[config.mk]
export PLATFORM = asap7
export DESIGN_NAME = car_lane_ctrl_flat
export DESIGN_NICKNAME = d
export VERILOG_FILES = /design/src/rtl/car_dash_pkg.sv /design/src/rtl/car_lane_ctrl_if.sv /design/src/rtl/dir_debounce.sv /design/src/rtl/car_lane_ctrl.sv /design/src/flat_wrapper.sv
export SDC_FILE = /design/constraint.sdc
export NUM_CORES = 1
export LEC_CHECK = 0
export BUFFER_PORTS_ARGS = -buffer_cell BUFx2_ASAP7_75t_R
export CAP_MARGIN = 15
export CORE_UTILIZATION = 50
export CORNER = TC
export CTS_CLUSTER_DIAMETER = 8
export DETAILED_ROUTE_END_ITERATION = 16
export GPL_TIMING_DRIVEN = 0
export HOLD_SLACK_MARGIN = 3.0
export MAX_ROUTING_LAYER = M5
export PLACE_DENSITY_LB_ADDON = 0.1
export SLEW_MARGIN = 20
export SYNTH_ARGS = -nofsm -noshare
export SYNTH_HDL_FRONTEND = slang
export SYNTH_SLANG_ARGS = --single-unit
[constraint.sdc]
# times in ps, capacitances in fF
create_clock -name CLK -period 360 [get_ports CLK]
set_clock_uncertainty 10 [all_clocks]
set_input_delay 72 -clock CLK [delete_from_list [all_inputs] [get_ports CLK]]
set_output_delay 72 -clock CLK [all_outputs]
set_load 5 [all_outputs]
[src/rtl/car_dash_pkg.sv]
// Shared encodings for the dashboard lane controller: joystick directions, FSM states
// and a small sizing helper.
package car_dash_pkg;

    typedef enum logic [1:0] {
        DIR_CENTRE  = 2'b00,
        DIR_LEFT    = 2'b01,
        DIR_RIGHT   = 2'b10,
        DIR_INVALID = 2'b11
    } dir_e;

    typedef enum logic [1:0] {
        StCentre = 2'b00,
        StStep   = 2'b01,
        StHold   = 2'b10
    } lane_state_e;

    function automatic int unsigned max3(input int unsigned a, input int unsigned b,
                                         input int unsigned c);
        int unsigned m;
        m = (a > b) ? a : b;
        return (m > c) ? m : c;
    endfunction

endpackage

[src/rtl/car_lane_ctrl_if.sv]
// Joystick-to-lane-controller bundle: raw direction in, lane index and step pulses out.
interface car_lane_ctrl_if;

    logic [1:0] DIR;
    logic [2:0] LANE;
    logic       MOVE_L;
    logic       MOVE_R;
    logic       BUMP;

    modport master (output DIR, input LANE, input MOVE_L, input MOVE_R, input BUMP);
    modport slave  (input DIR, output LANE, output MOVE_L, output MOVE_R, output BUMP);

endinterface

[src/rtl/dir_debounce.sv]
// Direction debouncer: DIR_OUT follows DIR_IN once STABLE_CNT consecutive samples agree.
module dir_debounce
    import car_dash_pkg::*;
#(
    parameter int unsigned STABLE_CNT = 20,
    parameter int unsigned CNT_W      = $clog2(STABLE_CNT + 1)
) (
    input  logic CLK,
    input  logic RST,
    input  dir_e DIR_IN,
    output dir_e DIR_OUT
);

    localparam logic [CNT_W-1:0] CntSat = CNT_W'(STABLE_CNT);

    dir_e             cand_q, cand_d;
    dir_e             out_q, out_d;
    logic [CNT_W-1:0] cnt_q, cnt_d;

    // The sample that reloads the candidate counts as the first of the STABLE_CNT.
    always_comb begin
        cand_d = cand_q;
        cnt_d  = cnt_q;
        out_d  = out_q;
        if (DIR_IN != cand_q) begin
            cand_d = DIR_IN;
            cnt_d  = '0;
            if (STABLE_CNT <= 1) begin
                out_d = DIR_IN;
            end
        end else begin
            if (cnt_q != CntSat) begin
                cnt_d = cnt_q + CNT_W'(1);
            end
            if (32'(cnt_q) + 32'd2 >= STABLE_CNT) begin
                out_d = cand_q;
            end
        end
    end

    always_ff @(posedge CLK) begin
        if (!RST) begin
            cand_q <= DIR_CENTRE;
            cnt_q  <= '0;
            out_q  <= DIR_CENTRE;
        end else begin
            cand_q <= cand_d;
            cnt_q  <= cnt_d;
            out_q  <= out_d;
        end
    end

    assign DIR_OUT = out_q;

endmodule

[src/rtl/car_lane_ctrl.sv]
// Lane controller: debounced joystick steps a saturating lane index with move/bump pulses.
// Auto-repeat while a tilt is held is built only when CAR_LANE_AUTOREPEAT_EN is defined.
module car_lane_ctrl
    import car_dash_pkg::*;
#(
    parameter int unsigned LANES       = 3,
    parameter int unsigned START_LANE  = 1,
    parameter int unsigned STABLE_CNT  = 20,
    parameter int unsigned REPEAT_DLY  = 50_000_000,
    parameter int unsigned REPEAT_RATE = 25_000_000
) (
    input logic            CLK,
    input logic            RST,
    car_lane_ctrl_if.slave lane_bus
);

    localparam int unsigned CntMax    = max3(STABLE_CNT, REPEAT_DLY, REPEAT_RATE);
    localparam int unsigned CntW      = $clog2(CntMax + 1);
    localparam logic [2:0]  LaneMax   = 3'(LANES - 1);
    localparam logic [2:0]  StartLane = 3'(START_LANE);

    dir_e dir_raw;
    dir_e dir_acc;
    logic tilt;

    assign dir_raw = dir_e'(lane_bus.DIR);

    dir_debounce #(
        .STABLE_CNT (STABLE_CNT),
        .CNT_W      (CntW)
    ) u_debounce (
        .CLK     (CLK),
        .RST     (RST),
        .DIR_IN  (dir_raw),
        .DIR_OUT (dir_acc)
    );

    assign tilt = (dir_acc == DIR_LEFT) || (dir_acc == DIR_RIGHT);

    lane_state_e state_q, state_d;
    dir_e        step_dir_q, step_dir_d;
    logic [2:0]  lane_q, lane_d;
    logic        move_l_q, move_l_d;
    logic        move_r_q, move_r_d;
    logic        bump_q, bump_d;

`ifdef CAR_LANE_AUTOREPEAT_EN
    // Limits are two short: the STEP cycle and the deciding HOLD cycle complete the period.
    localparam logic [CntW-1:0] RepSat     = CntW'(CntMax);
    localparam logic [CntW-1:0] RepDlyLim  = CntW'((REPEAT_DLY >= 2) ? REPEAT_DLY - 2 : 0);
    localparam logic [CntW-1:0] RepRateLim = CntW'((REPEAT_RATE >= 2) ? REPEAT_RATE - 2 : 0);

    logic [CntW-1:0] rep_cnt_q, rep_cnt_d;
    logic [CntW-1:0] rep_lim;
    logic            repeating_q, repeating_d;
`endif

    always_comb begin
        state_d    = state_q;
        step_dir_d = step_dir_q;
        lane_d     = lane_q;
        move_l_d   = 1'b0;
        move_r_d   = 1'b0;
        bump_d     = 1'b0;
`ifdef CAR_LANE_AUTOREPEAT_EN
        repeating_d = repeating_q;
        rep_lim     = repeating_q ? RepRateLim : RepDlyLim;
`endif
        unique case (state_q)
            StCentre: begin
                if (tilt) begin
                    state_d    = StStep;
                    step_dir_d = dir_acc;
                end
            end
            StStep: begin
                state_d = StHold;
                if (step_dir_q == DIR_LEFT) begin
                    if (lane_q == 3'd0) begin
                        bump_d = 1'b1;
                    end else begin
                        lane_d   = lane_q - 3'd1;
                        move_l_d = 1'b1;
                    end
                end else begin
                    if (lane_q == LaneMax) begin
                        bump_d = 1'b1;
                    end else begin
                        lane_d   = lane_q + 3'd1;
                        move_r_d = 1'b1;
                    end
                end
            end
            StHold: begin
                if (!tilt) begin
                    state_d = StCentre;
`ifdef CAR_LANE_AUTOREPEAT_EN
                    repeating_d = 1'b0;
`endif
                end else if (dir_acc != step_dir_q) begin
                    state_d    = StStep;
                    step_dir_d = dir_acc;
`ifdef CAR_LANE_AUTOREPEAT_EN
                    repeating_d = 1'b0;
                end else if (rep_cnt_q == rep_lim) begin
                    state_d     = StStep;
                    repeating_d = 1'b1;
`endif
                end
            end
            default: state_d = StCentre;
        endcase
`ifdef CAR_LANE_AUTOREPEAT_EN
        rep_cnt_d = '0;
        if ((state_q == StHold) && (state_d == StHold)) begin
            rep_cnt_d = (rep_cnt_q == RepSat) ? rep_cnt_q : rep_cnt_q + CntW'(1);
        end
`endif
    end

    always_ff @(posedge CLK) begin
        if (!RST) begin
            state_q    <= StCentre;
            step_dir_q <= DIR_CENTRE;
            lane_q     <= StartLane;
            move_l_q   <= 1'b0;
            move_r_q   <= 1'b0;
            bump_q     <= 1'b0;
        end else begin
            state_q    <= state_d;
            step_dir_q <= step_dir_d;
            lane_q     <= lane_d;
            move_l_q   <= move_l_d;
            move_r_q   <= move_r_d;
            bump_q     <= bump_d;
        end
    end

`ifdef CAR_LANE_AUTOREPEAT_EN
    always_ff @(posedge CLK) begin
        if (!RST) begin
            rep_cnt_q   <= '0;
            repeating_q <= 1'b0;
        end else begin
            rep_cnt_q   <= rep_cnt_d;
            repeating_q <= repeating_d;
        end
    end
`endif

    assign lane_bus.LANE   = lane_q;
    assign lane_bus.MOVE_L = move_l_q;
    assign lane_bus.MOVE_R = move_r_q;
    assign lane_bus.BUMP   = bump_q;

endmodule

[src/flat_wrapper.sv]
// flat-port wrapper written by rule: the top's interface ports become plain ports
module car_lane_ctrl_flat import car_dash_pkg::*;
#(
    parameter int unsigned LANES       = 3,
    parameter int unsigned START_LANE  = 1,
    parameter int unsigned STABLE_CNT  = 20,
    parameter int unsigned REPEAT_DLY  = 50_000_000,
    parameter int unsigned REPEAT_RATE = 25_000_000
)
  (CLK, RST, lane_bus_DIR, lane_bus_LANE, lane_bus_MOVE_L, lane_bus_MOVE_R, lane_bus_BUMP);
  car_lane_ctrl_if lane_bus_i ();
  input logic CLK;
  input logic RST;
  input wire logic [$bits(lane_bus_i.DIR)-1:0] lane_bus_DIR;
  output wire logic [$bits(lane_bus_i.LANE)-1:0] lane_bus_LANE;
  output wire logic [$bits(lane_bus_i.MOVE_L)-1:0] lane_bus_MOVE_L;
  output wire logic [$bits(lane_bus_i.MOVE_R)-1:0] lane_bus_MOVE_R;
  output wire logic [$bits(lane_bus_i.BUMP)-1:0] lane_bus_BUMP;
  assign lane_bus_i.DIR = lane_bus_DIR;
  assign lane_bus_LANE = lane_bus_i.LANE;
  assign lane_bus_MOVE_L = lane_bus_i.MOVE_L;
  assign lane_bus_MOVE_R = lane_bus_i.MOVE_R;
  assign lane_bus_BUMP = lane_bus_i.BUMP;
  car_lane_ctrl #(.LANES(LANES), .START_LANE(START_LANE), .STABLE_CNT(STABLE_CNT), .REPEAT_DLY(REPEAT_DLY), .REPEAT_RATE(REPEAT_RATE)) u_core (.CLK(CLK), .RST(RST), .lane_bus(lane_bus_i));
endmodule
* After elaboration in Yosys (flattened, before gate mapping)
Cells that the tools add are included.
Word-level totals: bits in registers 40, bits of input ports 4, logic and storage cells 60
Operators by class: add/subtract/negate cells 4, magnitude comparators 1, equality and inequality tests 15, mux-type cells 16, bitwise gates (word level) 3, reduce and logical (&&, ||, !) cells 12
Operators with widths (number):
- 26-bit by 2-bit adder with 27-bit output (second input constant) | 1
- 27-bit by 5-bit >= comparator with 1-bit output (second input constant) | 1
- 26-bit by 1-bit adder with 26-bit output (second input constant) | 1
- 26-bit by 5-bit != test with 1-bit output (second input constant) | 1
- 2-bit 2-to-1 mux | 6
- 3-bit 2-to-1 mux | 3
- 2-bit by 1-bit != test with 1-bit output (second input constant) | 4
- 2-bit by 1-bit equality test with 1-bit output (second input constant) | 3
- 2-bit case mux with 3 select lines | 1
- 2-bit AND reduction | 3
- 3-bit AND reduction | 2
- 1-bit 2-to-1 mux | 5
- 2-bit equality test (second input constant) | 2
- 2-bit != test | 2
- 2-bit case mux with 2 select lines | 1
- 4-bit AND reduction | 1
- 3-bit by 1-bit adder with 3-bit output (second input constant) | 1
- 3-bit by 2-bit equality test with 1-bit output (second input constant) | 1
- 3-bit zero test | 1
- 3-bit != test (second input constant) | 1
- 1-bit inverter | 3
- 3-bit OR reduction | 1
- 3-bit by 1-bit subtractor with 3-bit output (second input constant) | 1
- 2-bit zero test | 1
- 4 further kinds | 4

* Logic depth before layout (Yosys ltp)
Gate-level depths: netlist of run 1.
depth after elaboration 4, depth in mapped cells 8, gate-level depth less buffers 7

* By module
From an unflattened synthesis of run 1, not the netlist that was laid out.
Unflattened totals: cells, all modules 254, area, all modules 33.067 sq um
Modules (own cells, without submodules):
- dir_debounce | instances 1, cells an instance 187, area each 24.596 sq um
- car_lane_ctrl | instances 1, cells an instance 67, area each 8.471 sq um

* Worst setup path before layout of run 1
OpenSTA, ideal clock, no wires.
path type register -> register, start point reg u_core.u_debounce.cnt_q[13], end point reg u_core.u_debounce.out_q[0] (netlist: u_core.u_debounce.DIR_OUT[0]), arrival 314.6 ps, required time 329.2 ps, path slack 14.6 ps, stages on the path, launching flop included 9, clock period less this slack 345.4 ps, path through DFFHQNx1 -> BUFx6f -> OR4x1 -> OR3x1 -> OR3x1 -> OR3x2 -> AND5x2 -> AO31x2 -> AOI221x1
On the way: longest elaborated chain between the ends 3
Ends and longest elaborated chain:
- start, declared | line dir_debounce.sv:18 | logic [CNT_W-1:0] cnt_q, cnt_d;
- start signal, assigned | line dir_debounce.sv:48 | cnt_q <= cnt_d;
- 26-bit by 2-bit adder with 27-bit output | line dir_debounce.sv:35 | if (32'(cnt_q) + 32'd2 >= STABLE_CNT) begin
- 27-bit by 5-bit >= comparator with 1-bit output | line dir_debounce.sv:35
- 2-bit AND reduction (no line)
- end signal, assigned | line dir_debounce.sv:49 | out_q <= out_d;
- end, declared | line dir_debounce.sv:17 | dir_e out_q, out_d;
No other way between the ends. A chain may end at the register's enable or synchronous reset.

* Worst setup path in the final report of run 1
start point reg u_core.u_debounce.cnt_q[2], end point reg u_core.u_debounce.out_q[1] (netlist: u_core.u_debounce.DIR_OUT[1])
Same word-level chain as after synthesis.

==> reports/results.ini, run 1 <==
[grt]
grt_pass1_vias = 1958
gr-total-overflow = 0
track_usage_pct = 8.73
grt_start_max_net_pins = 13
grt_pass1_wl_um = 879

[detailed_routing]
vias = 2170
dr.first_iter.drc_count = 40
drc = 0
drtPass1Iterations = 2
wl_um = 533
vias_per_cell = 6.35
wl_per_cell_um = 1.56
ant_nets = 0

[timing]
post-route-min-period_ps = 354
setup-tns-final_ps = 0
worstMarginPinSlew_ps = 58.2
setup_viol_count_final = 0
fmax_ghz = 2.83
hold_viol = 0
max_slew_margin_pct = 81.8
maxSlewViolCount = 0
post-route-period-util_pct = 98.2

[synthesis]
postSynthCellCount = 245
yosysSeqAreaShare_pct = 36.3
ys_warn_count = 1
syn_nets = 249
synthFlopType = DFFHQNx1
synth_cell_types = 33
syn_avg_cell_area_um2 = 0.131
yosys_register_bits = 40
async_flop_share_pct = 0
netlist_area_um2 = 32.1

[clock_network]
cts_tree = done
numCtsBuffers = 5
ctsRootBufferMaster = BUFx2
cts_buffer_depth = 2
htreeDepth = 2
cts.clk_slew.worst_paths_ps = 40
clock_latency_ps = 55
cts_sinks = 40

[floorplanning]
die_h_um = 10.0
fp.coreArea_um2 = 62.2
die-area_um2 = 100
die_w_um = 10.0
ios = 10
start_util_pct = 51.7
rows = 29

[worst_hold_path]
hp-class = input pin to flop

[place]
dpl_cell_area_um2 = 34.5
numPortBuffers = 9
gp_congestion = 0.524
dpl.hpwl_um = 379

[worst_setup_path]
crit_path_start_kind = flop
worstSetupPathType = flop to flop
end_kind = flop
required_ps = 390
cp_cell_sequence = OR4x1 > BUFx3 > OR2x2 > OR3x1 > XNOR2x2 > AND4x1 > NAND3x1 > AOI221x1
critical-path-top-delay-family = simple AND/OR/NAND/NOR gates
cpMaxStageDelayCell = DFFHQNx1
slowest_delay_ps = 72
cp.arrival_ps = 384
crit_fanout = 5
path_buf_inv = 1

[cells_and_area]
mostFrequentLayoutCells = DFFHQNx1, AND3x1, INVx1, BUFx2, BUFx3
drive_gt1_share_pct = 40.5
diodes = 0
final_common_cell = DFFHQNx1
final_cell_area_um2 = 37.4
final_nets = 287
num-fill-cells = 340
final_core_util_pct = 60.1
syn_to_final_growth_pct = 16.4

[power_and_ir_drop]
peakVddDrop_mv = 1.39
power.leakage_nw = 39.6
power.density_nw_per_um2 = 6110

[status]
status = finished clean

[run]
maxCapViolations = 0

-- power by group --
group / switching, mW / internal (mW) / total (mW) / leakage (nW)
logic: 0.00639 / 0.00399 / 0.0104 / 29.7
clock network: 0.0445 / 0.0423 / 0.0869 / 1.09
registers: 0.000397 / 0.131 / 0.131 / 8.86
total: 0.0513 / 0.177 / 0.228 / 39.6
-- what timing repair did --
action	4_1_cts	5_1_grt
endpoints found under the setup margin	2	3
setup buffers	2	20
hold buffers	0	0
resized for setup	1	2
pin swaps	1	6
endpoints found under the hold margin	0	0
-- cells by family (layout without fill, tap and decap cells) --
logic type / after synthesis / after routing / share of synthesized area [%]
DFF: 40 / 40 / 36.3
and+or+nand+nor: 114 / 114 / 33.3
buffers and inverters: 34 / 73 / 5.90
AOI/OAI and AO/OA: 38 / 38 / 15.0
xor gates and xnor gates: 19 / 19 / 9.49
-- cell type report --
class | count | area [um2] | share of cell area (%)
multi-input cells | 171 | 18.6 | 49.7
flip-flops and latches | 40 | 11.7 | 31.3
repair buffers | 31 | 2.64 | 7.06
well taps | 58 | 1.69 | 4.53
inverters | 23 | 1.01 | 2.69
clock buffers | 8 | 0.889 | 2.38
plain buffers | 11 | 0.889 | 2.38
-- state kept, by name, summed over array words and instances, names as in the netlist --
register / count
u_core.lane_bus.MOVE_L: 1
u_core.u_debounce.cand_q: 2
u_core.lane_bus.MOVE_R: 1
u_core.lane_bus.LANE: 3
u_core.step_dir_q: 2
u_core.state_q: 2
u_core.u_debounce.cnt_q: 26
u_core.u_debounce.DIR_OUT: 2
u_core.lane_bus.BUMP: 1
-- per-layer routing --
metal | global-route usage, % | routed length, um | part of all wire, %
M7 | - | 0 | 0
M6 | - | 0 | 0
M5 | 1.70 | 8 | 1.5
M4 | 1.88 | 26 | 4.9
M3 | 13.5 | 266 | 50
M2 | 15.5 | 232 | 44
-- worst register-to-register path: stages (launching register included) --
cell and delay (ps):
DFFHQNx1 72, OR4x1 55, BUFx3 28, OR2x2 28, OR3x1 39, XNOR2x2 33
AND4x1 39, NAND3x1 17, AOI221x1 18
-- synth_stat cells (2+ instances only) --
master | count | area, um2
AND2x2 | 18 | 1.57
AND3x1 | 26 | 2.27
AND4x1 | 4 | 0.408
AND5x1 | 2 | 0.233
AO21x1 | 5 | 0.437
AOI221x1 | 3 | 0.612
BUFx2 | 9 | 0.656
DFFHQNx1 | 40 | 11.7
INVx1 | 23 | 1.01
NAND2x1 | 14 | 1.22
NOR2x1 | 5 | 0.437
NOR3x1 | 2 | 0.321
OA211x2 | 7 | 0.816
OA21x2 | 2 | 0.204
OAI21x1 | 14 | 1.63
OR2x2 | 11 | 0.962
OR3x1 | 20 | 1.75
OR4x1 | 7 | 0.714
OR5x1 | 2 | 0.233
XNOR2x2 | 9 | 1.44
XOR2x2 | 10 | 1.60
-- final timing paths --
path | startpoint | cells past startpoint | slack, ps | end
worst max-delay path | u_core.u_debounce.cnt_q[2] | 8 | 6 | u_core.u_debounce.DIR_OUT[1]
worst min register to register | u_core.u_debounce.cnt_q[18] | 2 | 59 | u_core.u_debounce.cnt_q[18]
worst min-delay path | lane_bus_DIR[0] | 2 | 22 | u_core.u_debounce.cand_q[0]
worst max register to register | u_core.u_debounce.cnt_q[2] | 8 | 6 | u_core.u_debounce.DIR_OUT[1]
-- stage by stage --
stage,setup slack (ps),hold WS [ps],instances,power (mW)
after floorplan,14.6,57.1,245,0.145
after detailed placement,1.19,60.2,312,0.148
after CTS,1.36,20.6,322,0.230
after global placement,1.02,60.0,312,0.148
after global routing,-3.44,18.1,342,0.234
final,6.44,22.2,342,0.228
Power figures use the tool's default switching activity.
==> run 2: changes to the inputs <==
--- a/config.mk
+++ b/config.mk
@@ -13,7 +13,6 @@
 export DETAILED_ROUTE_END_ITERATION = 16
 export GPL_TIMING_DRIVEN = 0
 export HOLD_SLACK_MARGIN = 3.0
-export MAX_ROUTING_LAYER = M5
 export PLACE_DENSITY_LB_ADDON = 0.1
 export SLEW_MARGIN = 20
 export SYNTH_ARGS = -nofsm -noshare
==> run 2 against run 1 <==
- cell count unchanged
- wire length decreased by 0.75%
- via count decreased by 0.23%
- first-iteration DRC count increased by 2.5%
- global-route usage decreased by 2.0 points
- core utilization increased by 0.094 points
==> reports/results.ini, run 2 (synthesized netlist as in run 1, its figures left out) <==
[timing]
fmax_ghz = 2.84
post-route-period-util_pct = 97.7
maxSlewViolCount = 0
timing.final.ws_setup_ps = 8.37
setup_viol_count_final = 0
post-route-min-period_ps = 352
worstMarginPinSlew_ps = 58.1
hold_viol = 0
max_slew_margin_pct = 81.8

[worst_setup_path]
worstSetupPathType = flop to flop
required_ps = 390
reg2reg_from = u_core.u_debounce.cnt_q[2]
cp_cell_sequence = OR4x1 > BUFx3 > OR2x2 > OR3x1 > XNOR2x2 > AND4x1 > NAND3x1 > AOI221x1
cpMaxStageDelayCell = DFFHQNx1
reg2reg_to = u_core.u_debounce.DIR_OUT[1]
cp.arrival_ps = 382
r2r_setup_slack_ps = 8
end_kind = flop
rr_worst_depth = 8
crit_fanout = 5
slowest_delay_ps = 72
crit_path_start_kind = flop

[cells_and_area]
mostFrequentLayoutCells = DFFHQNx1, AND3x1, INVx1, BUFx2, BUFx3
diodes = 0
final_cell_area_um2 = 37.4
final_core_util_pct = 60.2
multiInputGateArea_um2 = 18.6
final_nets = 287
final_cells = 342
largest_reg_flops = 26
final_common_cell = DFFHQNx1
drive_gt1_share_pct = 40.5
num-fill-cells = 341
syn_to_final_growth_pct = 16.6
regArea_um2 = 11.7
regMostFlops = u_core.u_debounce.cnt_q

[grt]
gr-total-overflow = 0
grt_pass1_vias = 1958
grt_start_max_net_pins = 13
track_usage_pct = 6.72
grt_pass1_wl_um = 877

[place]
dpl_cell_area_um2 = 34.5
numPortBuffers = 9
gp_congestion = 0.525
dpl.hpwl_um = 379
dp_cells = 312
pre_cts_ws_ps = 1.24

[worst_hold_path]
hold_end = u_core.u_debounce.cand_q[0]
hp-class = input pin to flop
whs_path_depth = 2
min-delay-start = lane_bus_DIR[0]

[power_and_ir_drop]
peakVddDrop_mv = 1.39
power_mw = 0.228
power.leakage_nw = 39.8
power.density_nw_per_um2 = 6090

[detailed_routing]
ant_nets = 0
drc = 0
drtPass1Iterations = 3
wl_per_cell_um = 1.55
wl_um = 529
vias_per_cell = 6.33
dr.first_iter.drc_count = 41
vias = 2165

[clock_network]
numCtsBuffers = 5
cts.clk_slew.worst_paths_ps = 39
cts_tree = done
clock_latency_ps = 55
htreeDepth = 2
cts_buffer_depth = 2
cts_sinks = 40
cts_hold_buf = 0
ctsRootBufferMaster = BUFx2

[status]
status = finished clean

[run]
maxCapViolations = 0

[floorplanning]
die-area_um2 = 100
die_h_um = 10.0
die_w_um = 10.0
start_util_pct = 51.7
rows = 29
fp.coreArea_um2 = 62.2
ios = 10

## run 2: cell type report
class                   count  area share (%)
multi-input cells         171            49.6
well taps                  58            4.52
flip-flops and latches     40            31.2
plain buffers              11            2.53
repair buffers             31            7.05
clock buffers               8            2.38
inverters                  23            2.69
## run 2: how the worst max path moves through the flow
stage	start	to	cells past startpoint
after CTS	u_core.u_debounce.cnt_q[13]	u_core.u_debounce.DIR_OUT[1]	8
after global routing	u_core.u_debounce.cnt_q[3]	u_core.u_debounce.DIR_OUT[0]	8
after detailed placement	u_core.u_debounce.cnt_q[10]	u_core.u_debounce.DIR_OUT[1]	7
after global placement	u_core.u_debounce.cnt_q[10]	u_core.u_debounce.DIR_OUT[0]	7
final	u_core.u_debounce.cnt_q[2]	u_core.u_debounce.DIR_OUT[1]	8
after floorplan	u_core.u_debounce.cnt_q[13]	u_core.u_debounce.DIR_OUT[0]	8
## run 2: per-stage QoR
stage	setup TNS, ps	hold WS, ps
6_report	0	22.1
3_5_place_dp	0	60.2
5_1_grt	-2.46	18.1
2_1_floorplan	0	57.1
3_3_place_gp	0	60.0
4_1_cts	0	20.6
## run 2: report_power, final
group          switching, mW  internal [mW]
Combinational        0.00635        0.00399
Clock                 0.0440         0.0423
Sequential          0.000398          0.131
Total                 0.0507          0.177
## run 2: metal layers
metal / up-vias / track usage (%) / wire (um)
M6: 0 / 0 / 0
M4: 13 / 1.92 / 27
M1: 923 / - / -
M5: 0 / 1.79 / 9
M2: 1158 / 15.4 / 225
M3: 71 / 13.4 / 265
M7: - / 0 / 0
## run 2: timing repair
| action | CTS | global route |
|---|---|---|
| setup buffers | 2 | 20 |
| pin swaps | 1 | 5 |
| endpoints found under the setup margin | 2 | 3 |
| gates resized for setup | 1 | 3 |
## run 2: worst max-delay path: cells and delay by family (launching register included)
kind / cells / cell delay [ps]
and+or+nand+nor: 5 / 176
xor gates and xnor gates: 1 / 32
DFF: 1 / 72
AOI/OAI and AO/OA: 1 / 18
buffers and inverters: 1 / 27
==> run 3: changes to the inputs <==
--- a/config.mk
+++ b/config.mk
@@ -7,7 +7,7 @@
 export LEC_CHECK = 0
 export BUFFER_PORTS_ARGS = -buffer_cell BUFx2_ASAP7_75t_R
 export CAP_MARGIN = 15
-export CORE_UTILIZATION = 50
+export CORE_UTILIZATION = 35
 export CORNER = TC
 export CTS_CLUSTER_DIAMETER = 8
 export DETAILED_ROUTE_END_ITERATION = 16
==> run 3 against run 2 <==
- highest routed layer unchanged
- worst setup slack better by 0.51 ps
- total power is 3.4% higher
- largest power group unchanged
- die area is 34% higher
- clock-buffer cell count stayed put
- hold slack worse by 0.31 ps
- non-clock buffer count is 2 lower
- cell count is 2.9% higher
==> reports/results.ini, run 3 (synthesized netlist as in run 1, its figures left out) <==
[floorplanning]
rows = 35
start_util_pct = 35.7
die-area_um2 = 134
die_h_um = 11.6
die_w_um = 11.6
ios = 10
fp.coreArea_um2 = 89.8

[clock_network]
cts_buffer_depth = 2
cts.clk_slew.worst_paths_ps = 39
clock_latency_ps = 55
ctsRootBufferMaster = BUFx2
cts_hold_buf = 0
cts_tree = done
cts_sinks = 40
numCtsBuffers = 5
htreeDepth = 2

[timing]
maxSlewViolCount = 0
hold_viol = 0
setup-tns-final_ps = 0
post-route-min-period_ps = 351
setup_viol_count_final = 0
post-route-period-util_pct = 97.5
max_slew_margin_pct = 81.9
grt_setup_unrepaired = false
fmax_ghz = 2.85
holdWs_ps = 21.8
worstMarginPinSlew_ps = 57.8

[cells_and_area]
final_nets = 285
final_core_util_pct = 41.9
final_cell_area_um2 = 37.7
final_common_cell = DFFHQNx1
diodes = 0
regMostFlops = u_core.u_debounce.cnt_q
drive_gt1_share_pct = 40.4
syn_to_final_growth_pct = 17.3
mostFrequentLayoutCells = DFFHQNx1, AND3x1, BUFx2, INVx1, BUFx3
num-fill-cells = 481
largest_reg_flops = 26

[worst_setup_path]
cp.arrival_ps = 385
crit_fanout = 5
required_ps = 394
worstSetupPathType = flop to flop
crit_path_start_kind = flop
end_kind = flop
rr_worst_depth = 8

[power_and_ir_drop]
peakVddDrop_mv = 2.68
power.density_nw_per_um2 = 6260
power.leakage_nw = 39.4

[status]
status = finished clean

[grt]
grt_pass1_wl_um = 925
top_usage_layer = M2
use_m2_pct = 11.8
gr-total-overflow = 0
track_usage_pct = 5.27
m3_usage_pct = 11.0
grt_start_max_net_pins = 13
use_m4_pct = 1.40
grt_pass1_vias = 1968

[place]
gp_congestion = 0.545
numPortBuffers = 9
dpl_cell_area_um2 = 34.8
dpl.hpwl_um = 414

[detailed_routing]
drtPass1Iterations = 3
wl_per_cell_um = 1.64
vias_per_cell = 6.19
dr.first_iter.drc_count = 35
wl_um = 578
ant_nets = 0
drc = 0
vias = 2179

[run]
maxCapViolations = 0

[worst_hold_path]
whs_path_depth = 2
hp-class = input pin to flop

[run 3: changes by cell type in the layout (fill, tap and decap cells not counted), sizes merged]
cell / change
BUF: -2
[run 3: cell type report]
cell class	instances	area, um2	area share (%)
multi-input cells	171	18.6	49.3
flip-flops and latches	40	11.7	31.1
repair buffers	29	2.41	6.39
well taps	70	2.04	5.42
inverters	23	1.01	2.67
clock buffers	8	0.991	2.63
plain buffers	11	0.948	2.52
[run 3: worst paths after layout]
| check | end | start | slack, ps |
|---|---|---|---|
| hold reg to reg | u_core.u_debounce.cnt_q[18] | u_core.u_debounce.cnt_q[18] | 60 |
| setup reg to reg | u_core.u_debounce.cnt_q[23] | u_core.u_debounce.cnt_q[17] | 9 |
| hold / removal | u_core.u_debounce.cand_q[0] | lane_bus_DIR[0] | 22 |
| setup / recovery | u_core.u_debounce.cnt_q[23] | u_core.u_debounce.cnt_q[17] | 9 |
[run 3: stage by stage]
| stage | setup WS [ps] | power [mW] | cells |
|---|---|---|---|
| 6_report | 8.88 | 0.236 | 352 |
| 5_1_grt | 0.566 | 0.242 | 352 |
| 4_1_cts | 0.686 | 0.238 | 334 |
| 3_5_place_dp | -2.36 | 0.148 | 324 |
| 3_3_place_gp | -3.53 | 0.148 | 324 |
| 2_1_floorplan | 14.6 | 0.145 | 245 |
[run 3: power breakdown]
part	total, mW	internal [mW]	switching [mW]
logic	0.0104	0.00399	0.00642
clock network	0.0941	0.0493	0.0448
registers	0.131	0.131	0.000392
[run 3: critical path, cell delays in order, from the launching register on]
cell and delay (ps):
DFFHQNx1 77, OR4x1 50, OR3x1 39, OR3x1 37, BUFx3 24, OR3x1 35, OR2x2 28, NAND2x1 10
OA211x2 28
[run 3: metal layers]
metal	routed length, um	vias to the layer above
M1	-	919
M2	249	1193
M7	0	-
M4	22	10
M5	9	0
M6	0	0
M3	297	57
[run 3: what timing repair did]
item	4_1_cts	5_1_grt
pin swaps	2	10
gates resized for setup	1	4
endpoints found under the setup margin	2	3
setup buffers	2	18
